This design was run with a modified .lib file in place of the original IHP SG13G2 PDK's. Gate delays, capacitances and power were changed (see the excerpt below), so these are not the results of the original IHP SG13G2. The PDK's .lef, .gds and wire RC files are unchanged.

--- config.mk ---
export PLATFORM = ihp-sg13g2
export DESIGN_NAME = aes128_state_collector_flat
export DESIGN_NICKNAME = d
export VERILOG_FILES = /design/src/rtl/aes128_state_collector_if.sv /design/src/rtl/aes128_state_collector.sv /design/src/flat_wrapper.sv
export SDC_FILE = /design/constraint.sdc
export NUM_CORES = 1
export LEC_CHECK = 0
export BUFFER_PORTS_ARGS = -buffer_cell sg13g2_buf_2
export CAP_MARGIN = 20
export CORE_AREA = 30 30 183 186
export DETAILED_ROUTE_END_ITERATION = 7
export DIE_AREA = 0 0 213 216
export HOLD_SLACK_MARGIN = 0.05
export LIB_FILES = /design/modified/sg13g2_stdcell_typ_1p20V_25C.lib
export PLACE_DENSITY = 0.88
export SETUP_SLACK_MARGIN = 0.1
export SYNTH_ARGS = -nofsm -noshare
export SYNTH_HDL_FRONTEND = slang
export SYNTH_SLANG_ARGS = --single-unit
--- constraint.sdc ---
create_clock -name clk_i -period 2.41 [get_ports clk_i]
set_input_delay 0.482 -clock clk_i [delete_from_list [all_inputs] [get_ports clk_i]]
set_output_delay 0.482 -clock clk_i [all_outputs]
set_load 0.01 [all_outputs]
--- src/rtl/aes128_state_collector_if.sv ---
// Byte-stream bus between the sub-bytes stage (master) and the state collector (slave).
interface aes128_state_collector_if #(
    parameter int N_BYTES = 16
);
    logic                   clear_i;
    logic [7:0]             data_i;
    logic [3:0]             addr_i;
    logic                   valid_i;
    logic                   done_i;
    logic                   consume_i;
    logic [N_BYTES*8-1:0]   state_o;
    logic                   state_valid_o;
    logic [N_BYTES-1:0]     byte_mask_o;
    logic                   busy_o;
    logic                   err_o;

    modport master (
        output clear_i, data_i, addr_i, valid_i, done_i, consume_i,
        input  state_o, state_valid_o, byte_mask_o, busy_o, err_o
    );

    modport slave (
        input  clear_i, data_i, addr_i, valid_i, done_i, consume_i,
        output state_o, state_valid_o, byte_mask_o, busy_o, err_o
    );
endinterface

--- src/rtl/aes128_state_collector.sv ---
// Collects AES byte writes into a 16-byte state and hands it on with a valid/consume handshake.
// Define AES128_COLLECT_ERR_EN to build the sticky protocol-error flag (err_o tied 0 otherwise).
module aes128_state_collector #(
    parameter int N_BYTES = 16
) (
    input  logic                  clk_i,
    input  logic                  rst_i,
    aes128_state_collector_if.slave bus
);
    typedef enum logic [1:0] {
        IDLE    = 2'd0,
        COLLECT = 2'd1,
        FULL    = 2'd2
    } state_t;

    state_t               state_q, state_n;
    logic [N_BYTES-1:0]   mask_q, mask_n, mask_w, addr_bit;
    logic [N_BYTES*8-1:0] data_q;
    logic                 busy_q, valid_q;
    logic                 in_range, hit, wr_en;

    always_comb begin
        in_range = ({28'd0, bus.addr_i} < 32'(N_BYTES));
        hit      = bus.valid_i && in_range;
        addr_bit = '0;
        if (in_range)
            addr_bit[bus.addr_i] = 1'b1;
        mask_w   = mask_q | (hit ? addr_bit : '0);

        state_n  = state_q;
        mask_n   = mask_q;
        wr_en    = 1'b0;

        if (bus.clear_i) begin
            state_n = IDLE;
            mask_n  = '0;
        end else begin
            case (state_q)
                IDLE: begin
                    if (hit) begin
                        wr_en   = 1'b1;
                        mask_n  = addr_bit;
                        state_n = (&addr_bit) ? FULL : COLLECT;
                    end
                end
                COLLECT: begin
                    wr_en  = hit;
                    mask_n = mask_w;
                    // A completing write wins over a same-cycle done_i.
                    if (&mask_w) begin
                        state_n = FULL;
                    end else if (bus.done_i) begin
                        mask_n  = '0;
                        state_n = IDLE;
                    end
                end
                FULL: begin
                    if (bus.consume_i) begin
                        wr_en   = hit;
                        mask_n  = hit ? addr_bit : '0;
                        state_n = hit ? ((&addr_bit) ? FULL : COLLECT) : IDLE;
                    end
                end
                default: begin
                    state_n = IDLE;
                    mask_n  = '0;
                end
            endcase
        end
    end

    always_ff @(posedge clk_i) begin
        if (rst_i) begin
            state_q <= IDLE;
            mask_q  <= '0;
            data_q  <= '0;
            busy_q  <= 1'b0;
            valid_q <= 1'b0;
        end else begin
            state_q <= state_n;
            mask_q  <= mask_n;
            busy_q  <= (state_n == COLLECT);
            valid_q <= (state_n == FULL);
            if (wr_en)
                data_q[{bus.addr_i, 3'b000} +: 8] <= bus.data_i;
        end
    end

`ifdef AES128_COLLECT_ERR_EN
    logic err_q, err_evt;

    always_comb begin
        err_evt = 1'b0;
        if (!bus.clear_i) begin
            if (bus.valid_i && !in_range)
                err_evt = 1'b1;
            if (state_q == COLLECT && hit && (|(mask_q & addr_bit)))
                err_evt = 1'b1;
            if (state_q == COLLECT && bus.done_i && !(&mask_w))
                err_evt = 1'b1;
            if (state_q == FULL && !bus.consume_i && bus.valid_i)
                err_evt = 1'b1;
        end
    end

    // Sticky until clear_i or reset.
    always_ff @(posedge clk_i) begin
        if (rst_i)
            err_q <= 1'b0;
        else if (bus.clear_i)
            err_q <= 1'b0;
        else if (err_evt)
            err_q <= 1'b1;
    end

    assign bus.err_o = err_q;
`else
    assign bus.err_o = 1'b0;
`endif

    assign bus.state_o       = data_q;
    assign bus.byte_mask_o   = mask_q;
    assign bus.busy_o        = busy_q;
    assign bus.state_valid_o = valid_q;
endmodule

--- src/flat_wrapper.sv ---
// flat-port wrapper written by rule: the top's interface ports become plain ports
module aes128_state_collector_flat 
#(
    parameter int N_BYTES = 16
)
  (clk_i, rst_i, bus_clear_i, bus_data_i, bus_addr_i, bus_valid_i, bus_done_i, bus_consume_i, bus_state_o, bus_state_valid_o, bus_byte_mask_o, bus_busy_o, bus_err_o);
  aes128_state_collector_if #(.N_BYTES(N_BYTES)) bus_i ();
  input  logic clk_i;
  input  logic rst_i;
  input wire logic [$bits(bus_i.clear_i)-1:0] bus_clear_i;
  input wire logic [$bits(bus_i.data_i)-1:0] bus_data_i;
  input wire logic [$bits(bus_i.addr_i)-1:0] bus_addr_i;
  input wire logic [$bits(bus_i.valid_i)-1:0] bus_valid_i;
  input wire logic [$bits(bus_i.done_i)-1:0] bus_done_i;
  input wire logic [$bits(bus_i.consume_i)-1:0] bus_consume_i;
  output wire logic [$bits(bus_i.state_o)-1:0] bus_state_o;
  output wire logic [$bits(bus_i.state_valid_o)-1:0] bus_state_valid_o;
  output wire logic [$bits(bus_i.byte_mask_o)-1:0] bus_byte_mask_o;
  output wire logic [$bits(bus_i.busy_o)-1:0] bus_busy_o;
  output wire logic [$bits(bus_i.err_o)-1:0] bus_err_o;
  assign bus_i.clear_i = bus_clear_i;
  assign bus_i.data_i = bus_data_i;
  assign bus_i.addr_i = bus_addr_i;
  assign bus_i.valid_i = bus_valid_i;
  assign bus_i.done_i = bus_done_i;
  assign bus_i.consume_i = bus_consume_i;
  assign bus_state_o = bus_i.state_o;
  assign bus_state_valid_o = bus_i.state_valid_o;
  assign bus_byte_mask_o = bus_i.byte_mask_o;
  assign bus_busy_o = bus_i.busy_o;
  assign bus_err_o = bus_i.err_o;
  aes128_state_collector #(.N_BYTES(N_BYTES)) u_core (.clk_i(clk_i), .rst_i(rst_i), .bus(bus_i));
endmodule
--- ihp-sg13g2_excerpts/config.mk ---
# From ihp-sg13g2/config.mk (excerpt)
# The design's config.mk overrides what is set with ?=.
export DONT_USE_CELLS += \
sg13g2_lgcp_1 \
sg13g2_sighold \
sg13g2_slgcp_1 \
sg13g2_dfrbp_2
export IO_PLACER_V ?= Metal2
export IO_PLACER_H ?= Metal3
export MIN_ROUTING_LAYER    ?= Metal2
export MAX_ROUTING_LAYER    ?= Metal5
--- ihp-sg13g2_excerpts/tech.lef ---
# From ihp-sg13g2/lef/sg13g2_tech.lef (excerpt)
LAYER Metal2
  TYPE ROUTING ;
  DIRECTION VERTICAL ;
  PITCH 0.48 ;
  WIDTH 0.20 ;
END Metal2
LAYER Metal3
  TYPE ROUTING ;
  DIRECTION HORIZONTAL ;
  PITCH 0.42 ;
  WIDTH 0.20 ;
END Metal3
LAYER Metal4
  TYPE ROUTING ;
  DIRECTION VERTICAL ;
  PITCH 0.48 ;
  WIDTH 0.20 ;
END Metal4
LAYER Metal5
  TYPE ROUTING ;
  DIRECTION HORIZONTAL ;
  PITCH 0.42 ;
  WIDTH 0.20 ;
END Metal5
# From ihp-sg13g2/lef/sg13g2_stdcell.lef (excerpt)
SITE CoreSite
  CLASS CORE ;
  SIZE 0.48 BY 3.78 ;
END CoreSite
--- ihp-sg13g2_excerpts/setRC.tcl ---
# From ihp-sg13g2/setRC.tcl (excerpt)
# Resistance in kohm and capacitance in pF, per um of wire. Final timing uses extracted values instead.
set_layer_rc -layer Metal2 -resistance 2.53519E-03 -capacitance 1.69121E-04
set_layer_rc -layer Metal3 -resistance 1.54329E-03 -capacitance 1.82832E-04
set_layer_rc -layer Metal4 -resistance 6.31424E-04 -capacitance 1.66454E-04
set_layer_rc -layer Metal5 -resistance 6.84051E-04 -capacitance 8.57431E-05
set_wire_rc -signal -resistance 2.07259E-03 -capacitance 1.73072E-04
set_wire_rc -clock -resistance 2.48603E-03 -capacitance 1.44812E-04
--- ihp-sg13g2_excerpts/modified/cells.lib ---
/* Modified .lib (not the original IHP SG13G2 values) */
/* Excerpt of the modified library that the flow read. It holds, for a selection of cell families,
   the type with the most instances after synthesis of run 1. It also covers part of the worst setup
   path after layout of run 1. Some of that path's arcs have their delay table, with only the index
   points near the path's slews and loads. Of an arc's conditions, only those that set its delay on
   the path are kept. Further tables are examples, with their first few index points only.
   Everything else is left out. */
/* /design/modified/sg13g2_stdcell_typ_1p20V_25C.lib (modified) */
library (sg13g2_stdcell_typ_1p20V_25C) {
  delay_model : table_lookup;
  capacitive_load_unit (1,pf);
  leakage_power_unit : "1pW";
  time_unit : "1ns";
  voltage_unit : "1V";
  nom_voltage : 1.2;
  power_lut_template (POWER_7x7ds1) {
    variable_1 : input_transition_time;
    variable_2 : total_output_net_capacitance;
  }
  lu_table_template (TIMING_DELAY_7x7ds1) {
    variable_1 : input_net_transition;
    variable_2 : total_output_net_capacitance;
  }
  power_lut_template (passive_POWER_7x1ds1) {
    variable_1 : input_transition_time;
  }
  cell (sg13g2_a21oi_1) {
    area : 9.072;
    cell_leakage_power : 224.375;
    pin (Y) {
      direction : "output";
      function : "!((A1*A2)+B1)";
      max_capacitance : 0.3;
      timing () {
        related_pin : "B1";
        timing_sense : negative_unate;
        timing_type : combinational;
        when : "(A1 * !A2)";
        cell_fall (TIMING_DELAY_7x7ds1) {
          index_1 ("0.0966, 0.174, 0.3294");
          index_2 ("0.001, 0.0234, 0.039");
          values ( \
            "0.07268, 0.198863, 0.261165", \
            "0.09181, 0.255781, 0.328824", \
            "0.11643, 0.341147, 0.434702" \
          );
        }
      }
      internal_power () {
        related_pin : "B1";
        rise_power (POWER_7x7ds1) {
          index_1 ("0.0186, 0.0966, 0.174");
          index_2 ("0.001, 0.0234, 0.039");
          values ( \
            "0.00363789, 0.00436372, 0.00429676", \
            "0.00354146, 0.00396002, 0.00403793", \
            "0.00379127, 0.00383584, 0.00393236" \
          );
        }
      }
    }
    pin (A1) {
      direction : "input";
      capacitance : 0.00298378;
    }
    pin (A2) {
      direction : "input";
      capacitance : 0.003019;
    }
    pin (B1) {
      direction : "input";
      capacitance : 0.00284951;
    }
  }
  cell (sg13g2_and3_1) {
    area : 12.7008;
    cell_leakage_power : 259.592;
    pin (X) {
      direction : "output";
      function : "(A*B*C)";
      max_capacitance : 0.3;
      timing () {
        related_pin : "A";
        timing_sense : positive_unate;
        timing_type : combinational;
        cell_rise (TIMING_DELAY_7x7ds1) {
          index_1 ("0.0186, 0.0966, 0.174");
          index_2 ("0.001, 0.0234");
          values ( \
            "0.127659, 0.235021", \
            "0.172814, 0.280902", \
            "0.205686, 0.315953" \
          );
        }
      }
    }
    pin (A) {
      direction : "input";
      capacitance : 0.00235822;
    }
    pin (B) {
      direction : "input";
      capacitance : 0.0023384;
    }
    pin (C) {
      direction : "input";
      capacitance : 0.00234591;
    }
  }
  cell (sg13g2_buf_1) {
    area : 7.2576;
    cell_leakage_power : 156.65;
    pin (X) {
      direction : "output";
      function : "A";
      max_capacitance : 0.3;
      timing () {
        related_pin : "A";
        timing_sense : positive_unate;
        timing_type : combinational;
        cell_fall (TIMING_DELAY_7x7ds1) {
          index_1 ("0.0966, 0.174, 0.3294");
          index_2 ("0.001, 0.0234, 0.039");
          values ( \
            "0.0863361, 0.143557, 0.178856", \
            "0.106475, 0.165099, 0.200507", \
            "0.134052, 0.196535, 0.231848" \
          );
        }
      }
    }
    pin (A) {
      direction : "input";
      capacitance : 0.00190125;
    }
  }
  cell (sg13g2_dfrbpq_1) {
    area : 48.9888;
    cell_leakage_power : 781.089;
    pin (Q) {
      direction : "output";
      function : "IQ";
      max_capacitance : 0.3;
      timing () {
        related_pin : "CLK";
        timing_sense : non_unate;
        timing_type : rising_edge;
        cell_fall (TIMING_DELAY_7x7ds1) {
          index_1 ("0.0186, 0.0966");
          index_2 ("0.001, 0.0234, 0.039, 0.0648");
          values ( \
            "0.219085, 0.296948, 0.346098, 0.42722", \
            "0.272489, 0.350531, 0.399876, 0.480955" \
          );
        }
      }
    }
    pin (CLK) {
      direction : "input";
      capacitance : 0.00243732;
      internal_power () {
        rise_power (passive_POWER_7x1ds1) {
          index_1 ("0.0186, 0.0966");
          values ( \
            "0.0160179, 0.0154577" \
          );
        }
      }
    }
    pin (D) {
      direction : "input";
      capacitance : 0.00124927;
    }
    pin (RESET_B) {
      direction : "input";
      capacitance : 0.00447626;
    }
    ff (IQ,IQN) {
      clear : "RESET_B'";
      clocked_on : "CLK";
      next_state : "D";
    }
  }
  cell (sg13g2_inv_1) {
    area : 5.4432;
    cell_leakage_power : 117.816;
    pin (Y) {
      direction : "output";
      function : "!(A)";
      max_capacitance : 0.3;
      timing () {
        related_pin : "A";
        timing_sense : negative_unate;
        timing_type : combinational;
        cell_rise (TIMING_DELAY_7x7ds1) {
          index_1 ("0.0186, 0.0966");
          index_2 ("0.001, 0.0234");
          values ( \
            "0.0211816, 0.0874438", \
            "0.0410284, 0.1312" \
          );
        }
      }
    }
    pin (A) {
      direction : "input";
      capacitance : 0.00197854;
    }
  }
  cell (sg13g2_mux2_1) {
    area : 18.144;
    cell_leakage_power : 337.484;
    pin (X) {
      direction : "output";
      function : "(!S*A0)+(S*A1)";
      max_capacitance : 0.3;
      timing () {
        related_pin : "A0";
        timing_sense : positive_unate;
        timing_type : combinational;
        cell_rise (TIMING_DELAY_7x7ds1) {
          index_1 ("0.0186, 0.0966, 0.174");
          index_2 ("0.001, 0.0234, 0.039");
          values ( \
            "0.093315, 0.176728, 0.229158", \
            "0.135262, 0.219067, 0.271612", \
            "0.163806, 0.248666, 0.30138" \
          );
        }
      }
      internal_power () {
        related_pin : "S";
        rise_power (POWER_7x7ds1) {
          index_1 ("0.0186, 0.0966");
          index_2 ("0.001, 0.0234, 0.039");
          values ( \
            "0.00907677, 0.00945737, 0.00948487", \
            "0.00898543, 0.00934673, 0.00940513" \
          );
        }
      }
    }
    pin (A0) {
      direction : "input";
      capacitance : 0.00241908;
    }
    pin (A1) {
      direction : "input";
      capacitance : 0.00250961;
    }
    pin (S) {
      direction : "input";
      capacitance : 0.00439377;
    }
  }
  cell (sg13g2_nand2_1) {
    area : 7.2576;
    cell_leakage_power : 116.994;
    pin (Y) {
      direction : "output";
      function : "!(A*B)";
      max_capacitance : 0.3;
    }
    pin (A) {
      direction : "input";
      capacitance : 0.00282821;
    }
    pin (B) {
      direction : "input";
      capacitance : 0.00291856;
    }
  }
  cell (sg13g2_nand3_1) {
    area : 9.072;
    pin (Y) {
      direction : "output";
      function : "!(A*B*C)";
      max_capacitance : 0.3;
      timing () {
        related_pin : "A";
        timing_sense : negative_unate;
        timing_type : combinational;
        cell_fall (TIMING_DELAY_7x7ds1) {
          index_1 ("0.0186, 0.0966, 0.174, 0.3294");
          index_2 ("0.0234, 0.039");
          values ( \
            "0.173033, 0.262374", \
            "0.208398, 0.298247", \
            "0.242236, 0.333863", \
            "0.298759, 0.399479" \
          );
        }
      }
    }
    pin (A) {
      direction : "input";
      capacitance : 0.00282217;
    }
    pin (B) {
      direction : "input";
      capacitance : 0.0029493;
    }
    pin (C) {
      direction : "input";
      capacitance : 0.00291959;
    }
  }
  cell (sg13g2_nor2_1) {
    area : 7.2576;
    cell_leakage_power : 101.996;
    pin (Y) {
      direction : "output";
      function : "!(A+B)";
      max_capacitance : 0.3;
      timing () {
        related_pin : "B";
        timing_sense : negative_unate;
        timing_type : combinational;
        cell_rise (TIMING_DELAY_7x7ds1) {
          index_1 ("0.0186, 0.0966");
          index_2 ("0.001, 0.0234");
          values ( \
            "0.0609632, 0.28876", \
            "0.100307, 0.349483" \
          );
        }
      }
    }
    pin (A) {
      direction : "input";
      capacitance : 0.0022197;
    }
    pin (B) {
      direction : "input";
      capacitance : 0.00213091;
    }
  }
  cell (sg13g2_o21ai_1) {
    area : 9.072;
    cell_leakage_power : 193.759;
    pin (Y) {
      direction : "output";
      function : "!((A1+A2)*B1)";
      max_capacitance : 0.3;
      timing () {
        related_pin : "A1";
        timing_sense : negative_unate;
        timing_type : combinational;
        cell_rise (TIMING_DELAY_7x7ds1) {
          index_1 ("0.0186, 0.0966");
          index_2 ("0.001, 0.0234, 0.039");
          values ( \
            "0.110957, 0.371221, 0.549433", \
            "0.158278, 0.425013, 0.603696" \
          );
        }
      }
    }
    pin (A1) {
      direction : "input";
      capacitance : 0.00310183;
    }
    pin (A2) {
      direction : "input";
      capacitance : 0.00307335;
    }
    pin (B1) {
      direction : "input";
      capacitance : 0.00295286;
    }
  }
  cell (sg13g2_or2_1) {
    area : 9.072;
    cell_leakage_power : 196.47;
    pin (X) {
      direction : "output";
      function : "(A+B)";
      max_capacitance : 0.3;
      timing () {
        related_pin : "A";
        timing_sense : positive_unate;
        timing_type : combinational;
        cell_rise (TIMING_DELAY_7x7ds1) {
          index_1 ("0.0186, 0.0966");
          index_2 ("0.001, 0.0234");
          values ( \
            "0.069331, 0.150479", \
            "0.115042, 0.196834" \
          );
        }
      }
    }
    pin (A) {
      direction : "input";
      capacitance : 0.00180219;
    }
    pin (B) {
      direction : "input";
      capacitance : 0.0016769;
    }
  }
  cell (sg13g2_tiehi) {
    area : 7.2576;
    cell_leakage_power : 65.034;
    pin (L_HI) {
      direction : "output";
      function : "1";
    }
  }
}
# results with the modified .lib
# Cells and area after synthesis of run 1, for the excerpt's cell types
# synth_cells_by_type
cell,count,area_um2
dfrbpq_1,146,7152.4
nor2_1,95,689.5
nand2_1,87,631.4
a21oi_1,84,762.0
buf_1,60,435.5
mux2_1,53,961.6
o21ai_1,27,244.9
nand3_1,15,136.1
inv_1,7,38.1
and3_1,4,50.8
or2_1,4,36.3
tiehi,1,7.3
types not in the excerpt (19),135,1485.7
total,718,12631.6

# Worst setup path after layout of run 1, arc by arc
# Extracted parasitics: loads include the wires, and delays are computed at the effective capacitance, not at the whole load.
# layout_launch
kind,register to register
launch_clk_at_ns,0.3493
# layout_arcs
cell,arc,edge_in_out,input_wire_delay_ns,in_slew_ns,fanout,load_cap_pF,cell_delay_ns,t_out_ns
dfrbpq_1,CLK to Q,rise to fall,0.0000,0.0268,8,0.0308,0.3253,0.6746
buf_1,A to X,fall to fall,0.0008,0.1417,6,0.0211,0.1499,0.8253
nand2b_1,A_N to Y,fall to fall,0.0001,0.0758,1,0.0036,0.0934,0.9188
a21oi_1,A2 to Y,fall to rise,0.0000,0.0357,3,0.0152,0.2392,1.1581
buf_1,A to X,rise to rise,0.0003,0.2447,8,0.0303,0.2064,1.3648
nand3_1,A to Y,rise to fall,0.0003,0.1315,7,0.0328,0.2779,1.6429
buf_1,A to X,fall to fall,0.0008,0.2771,7,0.0265,0.1928,1.8365
nor2_1,B to Y,fall to rise,0.0002,0.0915,1,0.0055,0.1480,1.9846
a21oi_1,B1 to Y,rise to fall,0.0001,0.1480,1,0.0042,0.1073,2.0920
nor2_1,B to Y,fall to rise,0.0000,0.0901,1,0.0029,0.1176,2.2096
# layout_capture
arrival_ns,2.2096
required_ns,2.5641
path_slack_ns,0.3545

# results with the modified .lib
==> qor.yml, run 1 <==
status: "finished with violations"
violations: "max-fanout violations"
power.internal_mw: 8.43
viasPerCell: 5.46
grt_pass1_wl_um: 45400
relSlewSlack: 0.799
synth_xor_area_frac: 0
pwr-share-clk: 0.460
r2r_cells: 9
reg2reg_from: "u_core.state_q[0]$_SDFF_PP0_"
layout-drive-gt1-share: 0.215
cts_tree: "built"
cts_root_buf: "buf_8"
whs_endpoint: "u_core.bus.state_o[7]$_SDFFE_PP0P_"
die_w_um: 213
avgSynthCellArea_um2: 17.6
start_kind: "flop"
clock_skew_ns: 0.00396
yosysWarnings: 1
syn2layout_area_growth_pct: 32.3
nets: 1103
worstPathRequired_ns: 2.56
gp_congestion: 0.534
drv_fanout: 1
vias: 5985
io_buffers: 163
power.leakage_nw: 691
switching_share: 0.101
min_from: "u_core.bus.state_o[7]$_SDFFE_PP0P_"
drt_iter0_drc: 323
pwr-share-seq: 0.512
grt_overflow_total: 0
syn_inst: 718
rrSetupSlack_ns: 0.35
netlist_area_um2: 12600
synth-seq-cells: 146
ant_nets: 0
peakVddDrop_mv: 8.06
numCtsBuffers: 49
clock-sinks: 146
routedWlPerCell_um: 28.4
combinationalPowerShare: 0.027
slew_viol_final: 0
p_sw_mw: 0.951
hpwl_um: 24100
arrival_ns: 2.21
period_needed_ns: 2.06
yosys.area_share.simple: 0.196
ys_seq_area_frac: 0.566
cp_max_fo: 8
rows: 41
synth_comb_area_leader: "simple AND/OR/NAND/NOR gates"
nWellTaps: 0
holdPathStages: 2
clk_pin_slew_worst_paths_ns: 0.03
setup-violations-final: 0
dr.pass1.iters: 4
cts_hold_buf: 0
cp-end-kind: "flop"
fmax_mhz: 486
grt_setup_unrepaired: "no"
setup_ws_ns: 0.354
whs_ns: 0.427
ioPinCount: 165
htreeDepth: 5
min_path_type: "flop to flop"
synth_compound_area_frac: 0.104
grt_pass1_vias: 6074
yosys.cell_types.count: 31
core_area_um2: 23700
drc_errors: 0
clock_latency_ns: 0.35
cts_resized: 0
power.density_nw_per_um2: 561
antenna-diode-count: 0
die_height_um: 216
antenna_found_initial: 0
maxCapViolations: 0
fin_setup_tns_ns: 0
initial_utilization: 0.534
track_usage: 0.0882
worst_pin_slew_ns: 0.505
finalHoldViolations: 0
routed_wl_um: 31200
cts_setup_buffers: 0
cts_buffer_depth: 3
critPathKind: "flop to flop"
grt_max_degree: 17
dp_slack_ns: 0.127
synth_mux_area_frac: 0.0761
fin_crit_sh: 0.853
timing.rr.end: "u_core.bus.state_o[95]$_SDFFE_PP0P_"
die-area_um2: 46000
## worst max path at each step
stage / from / end / depth (start not counted)
after floorplan: bus_addr_i[3] / u_core.bus.byte_mask_o[7]$_SDFFE_PP0P_ / 10
after global placement: bus_addr_i[0] / u_core.bus.byte_mask_o[15]$_SDFFE_PP0P_ / 9
after detailed placement: bus_addr_i[0] / u_core.bus.byte_mask_o[11]$_SDFFE_PP0P_ / 8
after CTS: u_core.state_q[0]$_SDFF_PP0_ / u_core.bus.state_o[50]$_SDFFE_PP0P_ / 9
after global routing: u_core.state_q[0]$_SDFF_PP0_ / u_core.bus.state_o[50]$_SDFFE_PP0P_ / 9
final: u_core.state_q[0]$_SDFF_PP0_ / u_core.bus.state_o[95]$_SDFFE_PP0P_ / 9
## cells by family (layout without fill, tap and decap cells)
group                  count (synthesis)  in the layout
AO/OA/AOI/OAI                        135            135
other                                  2            147
flip-flops                           146            146
multiplexers                          53             53
buffers and inverters                 81            315
AND/OR/NAND/NOR                      301            301
## cell usage in the layout (no fill, tap or decap), types with 7 or more instances in the layout
cell / instances
nand2b_1: 13
buf_2: 180
nor2_1: 95
tiehi: 146
a21o_1: 10
inv_1: 7
o21ai_1: 27
a21oi_1: 84
buf_16: 16
dfrbpq_1: 146
a22oi_1: 8
buf_8: 33
nand2_1: 87
nand3_1: 15
mux2_1: 53
buf_1: 79
nor2b_1: 61
## critical path, stage by stage, from the launching register on
cell and delay [ns]:
dfrbpq_1 0.33, buf_1 0.15, nand2b_1 0.09, a21oi_1 0.24, buf_1 0.21, nand3_1 0.28
buf_1 0.19, nor2_1 0.15, a21oi_1 0.11, nor2_1 0.12
## stage by stage
step	cells	utilization	area (µm²)	total power, mW
2_1_floorplan	863	-	13700	5.01
3_3_place_gp	1034	0.638	15100	5.09
3_5_place_dp	1034	0.638	15100	5.10
4_1_cts	1097	0.707	16700	9.39
5_1_grt	1097	0.707	16700	9.55
6_report	1097	0.707	16700	9.39
## area by class of cell
| class | instances | area (µm²) |
|---|---|---|
| clock buffer | 63 | 1630 |
| timing repair buffer | 245 | 2080 |
| tie | 147 | 1070 |
| multi-input combinational | 489 | 4750 |
| sequential | 146 | 7150 |
| inverter | 7 | 38.1 |
| fill | 1091 | 6940 |
## synth_stat cells
cell type | instances | area (µm²)
dfrbpq_1 | 146 | 7150
nor2_1 | 95 | 689
nand2_1 | 87 | 631
a21oi_1 | 84 | 762
nor2b_1 | 61 | 553
buf_1 | 60 | 435
mux2_1 | 53 | 962
o21ai_1 | 27 | 245
nand3_1 | 15 | 136
nand2b_1 | 13 | 118
a21o_1 | 10 | 127
a22oi_1 | 8 | 86.8
buf_2 | 7 | 63.5
inv_1 | 7 | 38.1
a221oi_1 | 6 | 87.1
buf_8 | 5 | 118
and3_1 | 4 | 50.8
nand3b_1 | 4 | 50.8
nor3_1 | 4 | 36.3
or2_1 | 4 | 36.3
and2_1 | 3 | 27.2
nand4_1 | 3 | 32.7
and3_2 | 2 | 25.4
nor2_2 | 2 | 21.8
nor4_2 | 2 | 43.5
buf_16 | 1 | 45.4
buf_4 | 1 | 14.5
nor2b_2 | 1 | 12.7
or4_1 | 1 | 14.5
tiehi | 1 | 7.26
tielo | 1 | 7.26
## power groups by stage
stage	registers, mW	clock network, mW	logic, mW
6_report	4.81	4.32	0.257
5_1_grt	4.81	4.46	0.282
4_1_cts	4.81	4.33	0.252
3_5_place_dp	4.85	0	0.251
3_3_place_gp	4.84	0	0.248
2_1_floorplan	4.85	0	0.167
## sequential cells by signal (all words and copies together), names as in the netlist
signal and count:
u_core.bus.state_o 128, u_core.bus.byte_mask_o 16, u_core.state_q 2
## per-layer routing
layer / vias up / GRT usage / wire length (µm)
Metal2: 2715 / 0.225 / 16800
Metal3: 175 / 0.136 / 13300
Metal1: 3093 / - / -
Metal4: 2 / 0 / 1050
Metal5: - / 0 / 6
Note: power is estimated with default switching activity, not from simulation.
==> run 2: changes to the inputs <==
--- a/config.mk
+++ b/config.mk
@@ -5,7 +5,7 @@
 export SDC_FILE = /design/constraint.sdc
 export NUM_CORES = 1
 export LEC_CHECK = 0
-export BUFFER_PORTS_ARGS = -buffer_cell sg13g2_buf_2
+export BUFFER_PORTS_ARGS = -buffer_cell sg13g2_buf_4
 export CAP_MARGIN = 20
 export CORE_AREA = 30 30 183 186
 export DETAILED_ROUTE_END_ITERATION = 7
# results with the modified .lib
==> run 2 against run 1 <==
Compared with the run above:
- the flow still finishes with violations (max-fanout violations)
- sequential share of layout area fell by 2.2 points
- register-to-register slack worse by 0.02 ns
- via count is 0.45% higher
- utilization grew 3.8 points
- final cell count up 0.18%
- non-clock buffer count is 2 higher
- power rose by 0.18%
- routed wire length is 2.3% higher
- fmax down 0.96%
- first-iteration DRC count up 34%
- critical endpoint is now u_core.bus.state_o[58]$_SDFFE_PP0P_
- largest cell class unchanged
==> qor.yml, run 2 (synthesis results as in run 1) <==
status: "finished with violations"
violations: "max-fanout violations"
crit_chain: "buf_1 > nand2b_1 > a21oi_1 > buf_1 > nand3_1 > buf_1 > buf_1 > nor2_1 > a21oi_1 > nor2_1"
track_usage: 0.0904  # +0.00223
syn2layout_area_growth_pct: 39.5
critical_path.slowest_cell: "a21oi_1"
combinationalPowerShare: 0.030  # +0.003
vias: 6012  # +0.45%
grt_setup_unrepaired: "no"
switching_share: 0.100  # -0.00103
core_area_um2: 23700  # unchanged
nets: 1105  # +0.18%
cts_hold_buf: 0  # unchanged
dpl-instance-area_um2: 16000  # +6.0%
start_kind: "flop"
pwr-share-clk: 0.458  # -0.002
setup-violations-final: 0  # unchanged
routed_wl_um: 31900  # +2.3%
antenna_found_initial: 0  # unchanged
relSlewSlack: 0.805  # +0.00688
ant_nets: 0  # unchanged
rows: 41  # unchanged
clk_pin_slew_worst_paths_ns: 0.03  # about the same
fillers: 989  # -9.3%
min_path_type: "input pin to flop"
reg2reg_from: "u_core.state_q[0]$_SDFF_PP0_"
grt_max_degree: 17  # unchanged
fin_setup_tns_ns: 0  # unchanged
numCtsBuffers: 49  # unchanged
grt_pass1_vias: 6008  # -1.1%
min_from: "bus_data_i[2]"
fin_crit_sh: 0.861  # +0.00824
critPathKind: "flop to flop"
viasPerCell: 5.47  # +0.27%
grt_overflow_total: 0  # unchanged
drc_errors: 0  # unchanged
antenna-diode-count: 0  # unchanged
io_buffers: 163  # unchanged
timing.rr.end: "u_core.bus.state_o[58]$_SDFFE_PP0P_"
layout_commonest_cell: "buf_4"
power.leakage_nw: 674  # -2.4%
die_height_um: 216  # unchanged
dr.pass1.iters: 5  # +1
finalHoldViolations: 0  # unchanged
critical_path_buf_inv_count: 4  # +1
cts_buffer_depth: 3  # unchanged
period_needed_ns: 2.08  # +0.0199 ns
cts_resized: 0  # unchanged
layout-drive-gt1-share: 0.214  # -0.00130
slew_viol_final: 0  # unchanged
initial_utilization: 0.534  # unchanged
cts_root_buf: "buf_8"
whs_ns: 0.401  # -0.0263 ns
arrival_ns: 2.22  # about the same
worstPathRequired_ns: 2.55  # about the same
worst_pin_slew_ns: 0.488  # -0.0172 ns
cts_setup_buffers: 0  # unchanged
drt_iter0_drc: 433  # +34%
maxCapViolations: 0  # unchanged
fin_util: 0.745  # +0.0380
holdPathStages: 3  # +1
clock-sinks: 146  # unchanged
grt_pass1_wl_um: 46400  # +2.1%
cp-end-kind: "flop"
design_area_um2: 17600  # +5.4%
ioPinCount: 165  # unchanged
clock_skew_ns: 0.0107  # +0.00673 ns
cp_max_fo: 7  # -1
fmax_mhz: 482  # -0.96%
p_sw_mw: 0.943  # -0.84%
die-area_um2: 46000  # unchanged
cts_tree: "built"
pwr-share-seq: 0.511  # about the same
crit_family: "buffers and inverters"
whs_endpoint: "u_core.bus.state_o[34]$_SDFFE_PP0P_"
mostFrequentLayoutCells: "163 x buf_4, 146 x dfrbpq_1, 146 x tiehi"
clock_latency_ns: 0.35  # about the same
largest_reg_flops: 128  # unchanged
drv_fanout: 1  # unchanged
die_w_um: 213  # unchanged
power.internal_mw: 8.46  # +0.30%
p_total_mw: 9.40  # +0.18%
rrSetupSlack_ns: 0.33  # -0.02 ns
nWellTaps: 0  # unchanged
htreeDepth: 5  # unchanged
peakVddDrop_mv: 8.69  # +7.8%
r2r_cells: 10  # +1
power.density_nw_per_um2: 534  # -4.9%
gp_congestion: 0.530  # -0.77%
routedWlPerCell_um: 29.0  # +2.1%
critPathMostFrequentCell: "buf_1"
hpwl_um: 24800  # +3.1%
max_stage_delay_ns: 0.26  # -0.07 ns
## run 2: cell types whose count changed in the layout (fill, tap and decap cells not counted), sizes merged
cell	change
buf	+2
## run 2: metrics by stage
step / setup WS (ns) / instances
2_1_floorplan: 0.433 / 863
3_3_place_gp: 0.182 / 1036
3_5_place_dp: 0.0524 / 1036
4_1_cts: 0.361 / 1099
5_1_grt: 0.175 / 1099
6_report: 0.335 / 1099
## run 2: worst reg2reg max path: cells and delay by family (launching register included)
| kind | cells | stage delay [ns] |
|---|---|---|
| DFF | 1 | 0.25 |
| buffers and inverters | 4 | 0.65 |
| AOI/OAI and AO/OA | 2 | 0.38 |
| and+or+nand+nor | 4 | 0.59 |
## run 2: power groups by stage
stage               clock network [mW]  logic [mW]  registers (mW)
finish                            4.31       0.286            4.81
CTS                               4.32       0.280            4.81
global route                      4.45       0.309            4.81
floorplan                            0       0.167            4.85
global placement                     0       0.275            4.84
detailed placement                   0       0.278            4.85
## run 2: worst max path at each step
stage               cells past startpoint                          from                                      end  slack [ns]
CTS                                     9  u_core.state_q[0]$_SDFF_PP0_      u_core.bus.state_o[74]$_SDFFE_PP0P_        0.36
global route                            9  u_core.state_q[0]$_SDFF_PP0_      u_core.bus.state_o[74]$_SDFFE_PP0P_        0.17
global placement                        9                 bus_addr_i[2]   u_core.bus.byte_mask_o[5]$_SDFFE_PP0P_        0.18
floorplan                              10                 bus_addr_i[3]   u_core.bus.byte_mask_o[7]$_SDFFE_PP0P_        0.43
detailed placement                      9                 bus_addr_i[2]  u_core.bus.byte_mask_o[14]$_SDFFE_PP0P_        0.05
finish                                 10  u_core.state_q[0]$_SDFF_PP0_      u_core.bus.state_o[58]$_SDFFE_PP0P_        0.33
## run 2: final cells by class
| type | count | area [µm²] | share of cell area |
|---|---|---|---|
| Multi-Input combinational cell | 489 | 4750 | 0.270 |
| Clock buffer | 63 | 1630 | 0.0926 |
| Timing Repair Buffer | 247 | 2980 | 0.169 |
| Tie cell | 147 | 1070 | 0.0606 |
| Inverter | 7 | 38.1 | 0.00216 |
| Sequential cell | 146 | 7150 | 0.406 |
## run 2: per-layer routing
metal / up-vias / track usage / share of wire / wire, µm
Metal1: 3099 / - / - / -
Metal2: 2741 / 0.231 / 0.54 / 17200
Metal3: 169 / 0.138 / 0.42 / 13500
Metal4: 3 / 0.00158 / 0.037 / 1180
Metal5: - / 0 / 0.00053 / 17
